===== config.mk =====
export PLATFORM = asap7
export DESIGN_NAME = md_issue_ctrl
export DESIGN_NICKNAME = d
export VERILOG_FILES = /design/src/rtl/md_issue_ctrl.sv
export SDC_FILE = /design/constraint.sdc
export NUM_CORES = 1
export LEC_CHECK = 0
export BUFFER_PORTS_ARGS = -buffer_cell BUFx4_ASAP7_75t_R
export CAP_MARGIN = 20
export CORE_MARGIN = 0.5
export CORE_UTILIZATION = 32
export CORNER = BC
export CTS_CLUSTER_SIZE = 20
export DETAILED_ROUTE_END_ITERATION = 6
export HOLD_SLACK_MARGIN = 8.0
export SYNTH_ARGS = -nofsm -noshare
export SYNTH_HDL_FRONTEND = slang
export SYNTH_SLANG_ARGS = --single-unit

===== constraint.sdc =====
# times in ps, capacitances in fF
create_clock -name clk -period 195 [get_ports clk]
set_input_delay 29.25 -clock clk [delete_from_list [all_inputs] [get_ports clk]]
set_output_delay 29.25 -clock clk [all_outputs]
set_load 10 [all_outputs]

===== src/rtl/md_issue_ctrl.sv =====
// Purpose: E-stage initiator for the mult/div unit (issue, BUSY tracking, HI/LO readback, hang detect).
// Latency: START/op/operands registered one cycle after accept; mfhi/mflo data is combinational in IDLE.
// Backpressure: stall_e holds md-class E instructions while an op is in flight; non-md never stalls.
//
// Ports:
//   clk, reset (async, active-low)
//   e_valid, e_op[3:0], e_rs, e_rt, int_req      - E-stage instruction and squash
//   xalu_busy, xalu_hi, xalu_lo                  - status/results from the unit
//   xalu_start, xalu_op[2:0], xalu_a, xalu_b,
//   xalu_int_req                                 - registered controls to the unit
//   stall_e, md_result, md_result_valid, err     - pipeline side
module md_issue_ctrl #(
    parameter int TIMEOUT = 16,
    parameter int CW      = 5
) (
    input  logic        clk,
    input  logic        reset,
    input  logic        e_valid,
    input  logic [3:0]  e_op,
    input  logic [31:0] e_rs,
    input  logic [31:0] e_rt,
    input  logic        int_req,
    input  logic        xalu_busy,
    input  logic [31:0] xalu_hi,
    input  logic [31:0] xalu_lo,
    output logic        xalu_start,
    output logic [2:0]  xalu_op,
    output logic [31:0] xalu_a,
    output logic [31:0] xalu_b,
    output logic        xalu_int_req,
    output logic        stall_e,
    output logic [31:0] md_result,
    output logic        md_result_valid,
    output logic        err
);

    typedef enum logic [1:0] {
        S_IDLE  = 2'd0,
        S_START = 2'd1,
        S_MT    = 2'd2,
        S_WAIT  = 2'd3
    } state_t;

    localparam logic [2:0]    OP_IDLE = 3'b111;
    localparam logic [CW-1:0] TMO     = CW'(TIMEOUT);

    state_t        state;
    logic [CW-1:0] cnt;
    logic          md_class;
    logic          accept;
    logic [3:0]    op_m1;

    assign md_class = e_valid && (e_op >= 4'd1) && (e_op <= 4'd8);
    assign accept   = md_class && (state == S_IDLE) && !int_req;
    assign op_m1    = e_op - 4'd1;

    // The unit cannot abort, so interrupts are filtered here and never forwarded.
    assign xalu_int_req = 1'b0;

    // Anything md-class must wait until the unit is back to IDLE; an accepted
    // instruction is by definition in IDLE and so never stalled.
    assign stall_e = md_class && (state != S_IDLE);

    always_comb begin
        md_result_valid = 1'b0;
        md_result       = 32'd0;
        if ((state == S_IDLE) && e_valid && !int_req &&
            ((e_op == 4'd7) || (e_op == 4'd8))) begin
            md_result_valid = 1'b1;
            md_result       = (e_op == 4'd7) ? xalu_hi : xalu_lo;
        end
    end

    always_ff @(posedge clk or negedge reset) begin
        if (!reset) begin
            state      <= S_IDLE;
            xalu_start <= 1'b0;
            xalu_op    <= OP_IDLE;
            xalu_a     <= 32'd0;
            xalu_b     <= 32'd0;
            cnt        <= '0;
            err        <= 1'b0;
        end else begin
            case (state)
                S_IDLE: begin
                    if (accept && (e_op <= 4'd4)) begin
                        xalu_start <= 1'b1;
                        xalu_op    <= op_m1[2:0];
                        xalu_a     <= e_rs;
                        xalu_b     <= e_rt;
                        state      <= S_START;
                    end else if (accept && ((e_op == 4'd5) || (e_op == 4'd6))) begin
                        xalu_op <= (e_op == 4'd5) ? 3'b100 : 3'b101;
                        xalu_a  <= e_rs;
                        state   <= S_MT;
                    end
                end
                S_START: begin
                    xalu_start <= 1'b0;
                    xalu_op    <= OP_IDLE;
                    cnt        <= '0;
                    state      <= S_WAIT;
                end
                S_MT: begin
                    xalu_op <= OP_IDLE;
                    state   <= S_IDLE;
                end
                S_WAIT: begin
                    if (xalu_busy) begin
                        // Saturate so a hung unit cannot wrap the counter and clear the condition.
                        if (cnt != TMO) begin
                            cnt <= cnt + CW'(1);
                        end
                        // err rises on the same edge the counter reaches TIMEOUT.
                        if (cnt == (TMO - CW'(1))) begin
                            err <= 1'b1;
                        end
                    end else begin
                        state <= S_IDLE;
                    end
                end
                default: state <= S_IDLE;
            endcase
        end
    end

endmodule


Word-level counts from Yosys, hierarchy flattened
Cells that the tools add are included.
{ "op_classes": {"magnitude_cmp": 3, "n_mux": 18, "multipliers": 0, "n_div": 0, "n_addsub": 2, "n_eq_ne": 14, "n_reduce_logical": 27, "bitwise_logic": 0, "n_shift": 0} }
{ "ops": {"columns": ["operator", "n"], "rows": [
  ["32-bit two-way mux", 4],
  ["4-bit by 3-bit equality test with 1-bit output (second input constant)", 3],
  ["1-bit logical AND", 10],
  ["5-bit two-way mux", 2],
  ["5-bit case mux with 2 select lines", 1],
  ["2-bit AND reduction", 5],
  ["2-bit nonzero test", 5],
  ["2-bit case mux with 4 select lines", 1],
  ["2-bit two-way mux", 3],
  ["3-bit two-way mux", 2],
  ["2-bit != test (second input constant)", 3],
  ["3-bit case mux with 2 select lines", 1],
  ["3-bit AND reduction", 2],
  ["5-bit by 1-bit adder with 5-bit output (second input constant)", 1],
  ["5-bit by 4-bit equality test with 1-bit output (second input constant)", 1],
  ["5-bit != test (second input constant)", 1],
  ["2-bit equality test (second input constant)", 2],
  ["4-bit equality test (second input constant)", 1],
  ["4-bit by 1-bit >= comparator with 1-bit output (second input constant)", 1],
  ["4-bit by 3-bit <= comparator with 1-bit output (second input constant)", 1],
  ["4-bit <= comparator (second input constant)", 1],
  ["1-bit two-way mux", 3],
  ["3-bit by 1-bit != test with 1-bit output (second input constant)", 1],
  ["3-bit by 1-bit subtractor with 3-bit output (second input constant)", 1],
  ["7 further kinds", 8]
]} }
{ "word_totals": {"regBits": 76, "wordCells": 71, "mem_bits_rw": 0, "latch_bits": 0, "mem_bits_ro": 0, "memories": 0, "inputBits": 137} }

Logic depth before layout (Yosys ltp)
{ "depth": {"ltp_word": 9, "mapped_depth": 7, "depth_no_buf": 4} }

Worst setup path before layout
No wires, ideal clock.
{ "synth_timing": {"path_type": "register to output", "start": "register state[1]", "end": "output md_result[13]", "n_path_buf": 3, "required_time_ps": 165.8, "path_stages_with_launch": 8, "t_arrival_ps": 183.8, "setup_slack_ps": -18.0, "path_cell_list": "DFFASRHQNx1 > BUFx6f > NAND2x2 > OR3x1 > BUFx6f > AOI21x1 > BUFx6f > OA21x2"} }
{ "synth_via": {"elab_chain_len": 5} }
{ "synth_lines": {"columns": ["item", "line", "source"], "rows": [
  ["start: declaration", "47", "state_t state;"],
  ["start signal: assignment", "76", "state <= S_IDLE;"],
  ["start signal: assignment", "91", "state <= S_START;"],
  ["start signal: assignment", "95", "state <= S_MT;"],
  ["2-bit zero test", "67", "if ((state == S_IDLE) && e_valid && !int_req &&"],
  ["1-bit logical AND (3 in series)", "67", null],
  ["32-bit two-way mux", "67", null],
  ["end: declaration", "32", "output logic [31:0] md_result,"]
]} }
No other way between the ends.

Final worst setup path
{ "layout_timing": {"start": "register state[1]", "end": "output md_result[17]"} }
The elaborated chain is that of the path after synthesis.

==> run metrics <==
number of I/O pins=~240; HPWL Detailed=1270 µm; max cap viols=0; count of different cell masters after synthesis=31; Data arrival, critical path=213 ps; Clock Skew=2.99 ps; worst min-delay path category=in2async; cells along the critical path=NAND2x2 -> OR3x1 -> AOI21x1 -> BUFx3 -> OA21x2 -> BUFx6f; final worst hold slack=11.8 ps; most instantiated flip-flop cell in the synthesis netlist=DFFASRHQNx1_ASAP7_75t_R; die boundary width=15.0 µm; length of routed wiring on M2=607 µm; global route overflow=0; Warnings, synthesis=1; worst relative slew slack=0.783; clock transition at the registers of the reported paths=19 ps; Setup crit end kind=output port; routability congestion estimate from global placement=0.570; M3 wire length=741 µm; sequential cell area fraction in the yosys report=0.457; root buf cell=BUFx4_ASAP7_75t_R; flop-to-flop setup slack=-7 ps; IR Drop Worst-Case VDD=8930 µV; Starting Density=0.327; final net count=975; failing checks=setup timing; die extent in y=about 15 µm; data required time at the worst endpoint=166 ps; via/cell ratio=5.98; leakage power=~62 nW; Cells after Synth=479; actual slew at the worst max-slew pin=69.5 ps; crit-path leading delay family=flip-flops; wire length of the first global-routing pass=roughly 2700 µm; min cycle time layout=roughly 240 ps; routed wire length=1660 µm; critical path startpoint category=flop; GRT Resource Usage Total=0.0901; register bit total from synthesis=76; via count of the first global-routing pass=about 5600; final routed DRC violation total=0; count of input and output buffers=239; DRT iter0 DRCs=between 50 and 60; count of vias placed by the detailed router=roughly 5700; non-filler cells, final=945; number of fillers in the final layout=984; kind of critical path=reg2out; Placement Cell Area=93.8 µm²; cells on worst reg2reg path=6; cell count after placement=893; total standard cell area after synthesis=approximately 63 µm²; buffer levels on the longest clock path=2; number of max-slew violations in the final report=0; TritonCTS clock tree=built; TritonCTS buffer count=9; outcome=complete, but fails checks; CTS H-tree depth=3; maximum number of pins on one net before global-route repair=38; f_max=4130 MHz; clock network latency to the later pin of the worst-skew pair=47 ps; total number of clock tree sinks=76; fin crit share=1.24; post-route setup TNS=-1569 ps; final setup violating endpoints=66; Synth top area share=0.457; capture instance of the worst register-to-register path=xalu_a[22]; power per unit of standard cell area=38200 nW/µm²; cell with the largest stage delay on the worst path=DFFASRHQNx1_ASAP7_75t_R; cell taking the most area after synthesis=DFFASRHQNx1_ASAP7_75t_R; Worst Path Max Fanout=13; number of antenna diodes=0; Crit path buffers/inverters=2; Worst Slack Setup Final=-47.3 ps; Avg Inst Size Synth=~0.13 µm²; number of placement rows=51; Pre-Repair DR Iteration Count=4; cell with the most instances after synthesis=INVx1_ASAP7_75t_R; top cells by instance count after synthesis=INVx1_ASAP7_75t_R (81), DFFASRHQNx1_ASAP7_75t_R (76), OA21x2_ASAP7_75t_R (68); Post-Layout Inst Area=99.7 µm²; peak per-stage delay on the critical path=between 50 and 60 ps; asr flop ratio synth=1.00; Final Hold Viols=0; worst r2r src=state[1]; area of the die=226 µm²; Area growth syn-to-layout=58.3%; ranking of synthesized cells by area=DFFASRHQNx1_ASAP7_75t_R (46%), OA21x2_ASAP7_75t_R (11%), AND2x2_ASAP7_75t_R (9.0%), AO21x1_ASAP7_75t_R (6.0%), INVx1_ASAP7_75t_R (5.6%); Std-Cell Core Area=193 µm²; M4 wire len=191 µm; proportion of layout cells with a drive suffix above 1=0.555; ANT nets after route=0; unrepaired setup endpoints after global routing=yes; post-detailed-route wirelength per cell=1.76 µm
==> what timing repair did <==
action | in CTS | in global routing
gates resized for setup | 66 | 2
setup buffers | 0 | 0
cloned | 0 | 1
hold buffers | 34 | 1
hold endpoints to repair | 51 | 1
endpoints found under the setup margin | 66 | 68
==> cells by family after synthesis <==
logic type / Yosys count / share of synthesized area
xor+xnor: 2 / 0.00509
simple gates: 161 / 0.236
compound gates: 123 / 0.193
buf+inv: 115 / 0.108
flops: 76 / 0.457
other cells: 2 / 0.00139
==> routing by layer <==
layer | track usage | part of all wire
M2 | 0.198 | 0.37
M3 | 0.169 | 0.45
M4 | 0.0387 | 0.11
M5 | 0.0396 | 0.073
M6 | 0 | 0
M7 | 0 | 0
==> stage by stage <==
stage	utilization	power [mW]	setup slack (ps)
after floorplan	-	2.71	-16.6
after CTS	0.517	3.82	-48.7
after detailed placement	0.487	3.40	-3.61
after global placement	0.487	3.39	-1.57
final	0.518	3.81	-47.3
after global routing	0.518	3.91	-56.9
==> cell usage in the layout, fill, tap and decap left out, types with 2 or more instances in the layout <==
cell / netlist / layout
BUFx2_ASAP7_75t_R: 21 / 36
XNOR2x2_ASAP7_75t_R: 2 / 2
NAND2x2_ASAP7_75t_R: 2 / 2
NOR2x1_ASAP7_75t_R: 2 / 2
AND2x2_ASAP7_75t_R: 65 / 65
NAND2x1_ASAP7_75t_R: 5 / 5
BUFx6f_ASAP7_75t_R: 8 / 44
OR2x2_ASAP7_75t_R: 2 / 2
TIEHIx1_ASAP7_75t_R: 1 / 76
BUFx4_ASAP7_75t_R: 0 / 216
OA21x2_ASAP7_75t_R: 68 / 68
AND4x1_ASAP7_75t_R: 3 / 3
OAI21x1_ASAP7_75t_R: 5 / 5
OA211x2_ASAP7_75t_R: 2 / 2
INVx4_ASAP7_75t_R: 0 / 3
AND3x1_ASAP7_75t_R: 37 / 37
INVx1_ASAP7_75t_R: 81 / 81
NOR2x2_ASAP7_75t_R: 2 / 2
OR3x1_ASAP7_75t_R: 38 / 38
AO21x1_ASAP7_75t_R: 43 / 43
AOI21x1_ASAP7_75t_R: 2 / 2
BUFx3_ASAP7_75t_R: 1 / 21
DFFASRHQNx1_ASAP7_75t_R: 76 / 76
==> registers in the layout, indices dropped and copies added (netlist names) <==
| name | cells |
|---|---|
| cnt | 5 |
| err | 1 |
| xalu_a | 32 |
| xalu_b | 32 |
| xalu_op | 3 |
| state | 2 |
| xalu_start | 1 |
==> where the power goes <==
part / switching [mW] / internal, mW
logic: 1.45 / 0.894
registers: 0.0927 / 0.964
clock network: 0.218 / 0.188
==> worst reg2reg max path, stage by stage (launching register included) <==
cell                     delay, ps
DFFASRHQNx1_ASAP7_75t_R         51
NAND2x2_ASAP7_75t_R              9
OR3x1_ASAP7_75t_R               25
BUFx4_ASAP7_75t_R               36
NOR2x2_ASAP7_75t_R              22
BUFx3_ASAP7_75t_R               24
OA21x2_ASAP7_75t_R              22
==> cell type report <==
type / count / area (µm²) / area share
clock buffers: 12 / 1.40 / 0.0140
inverters: 81 / 3.54 / 0.0355
clock inverters: 4 / 0.365 / 0.00366
well taps: 102 / 2.97 / 0.0298
tie cells: 77 / 3.37 / 0.0338
repair buffers: 307 / 31.9 / 0.320
flip-flops and latches: 76 / 28.8 / 0.289
multi-input cells: 286 / 27.3 / 0.274
==> how the worst max path moves through the flow <==
stage | depth (start not counted) | startpoint | end | slack [ps]
after floorplan | 7 | state[1] | md_result[13] | -17
after global placement | 7 | e_op[0] | md_result[8] | -2
after detailed placement | 7 | e_op[0] | md_result[8] | -4
after CTS | 6 | state[1] | md_result[31] | -49
after global routing | 6 | state[1] | md_result[8] | -57
final | 6 | state[1] | md_result[17] | -47
No activity file was read; power rests on OpenSTA's default activity.
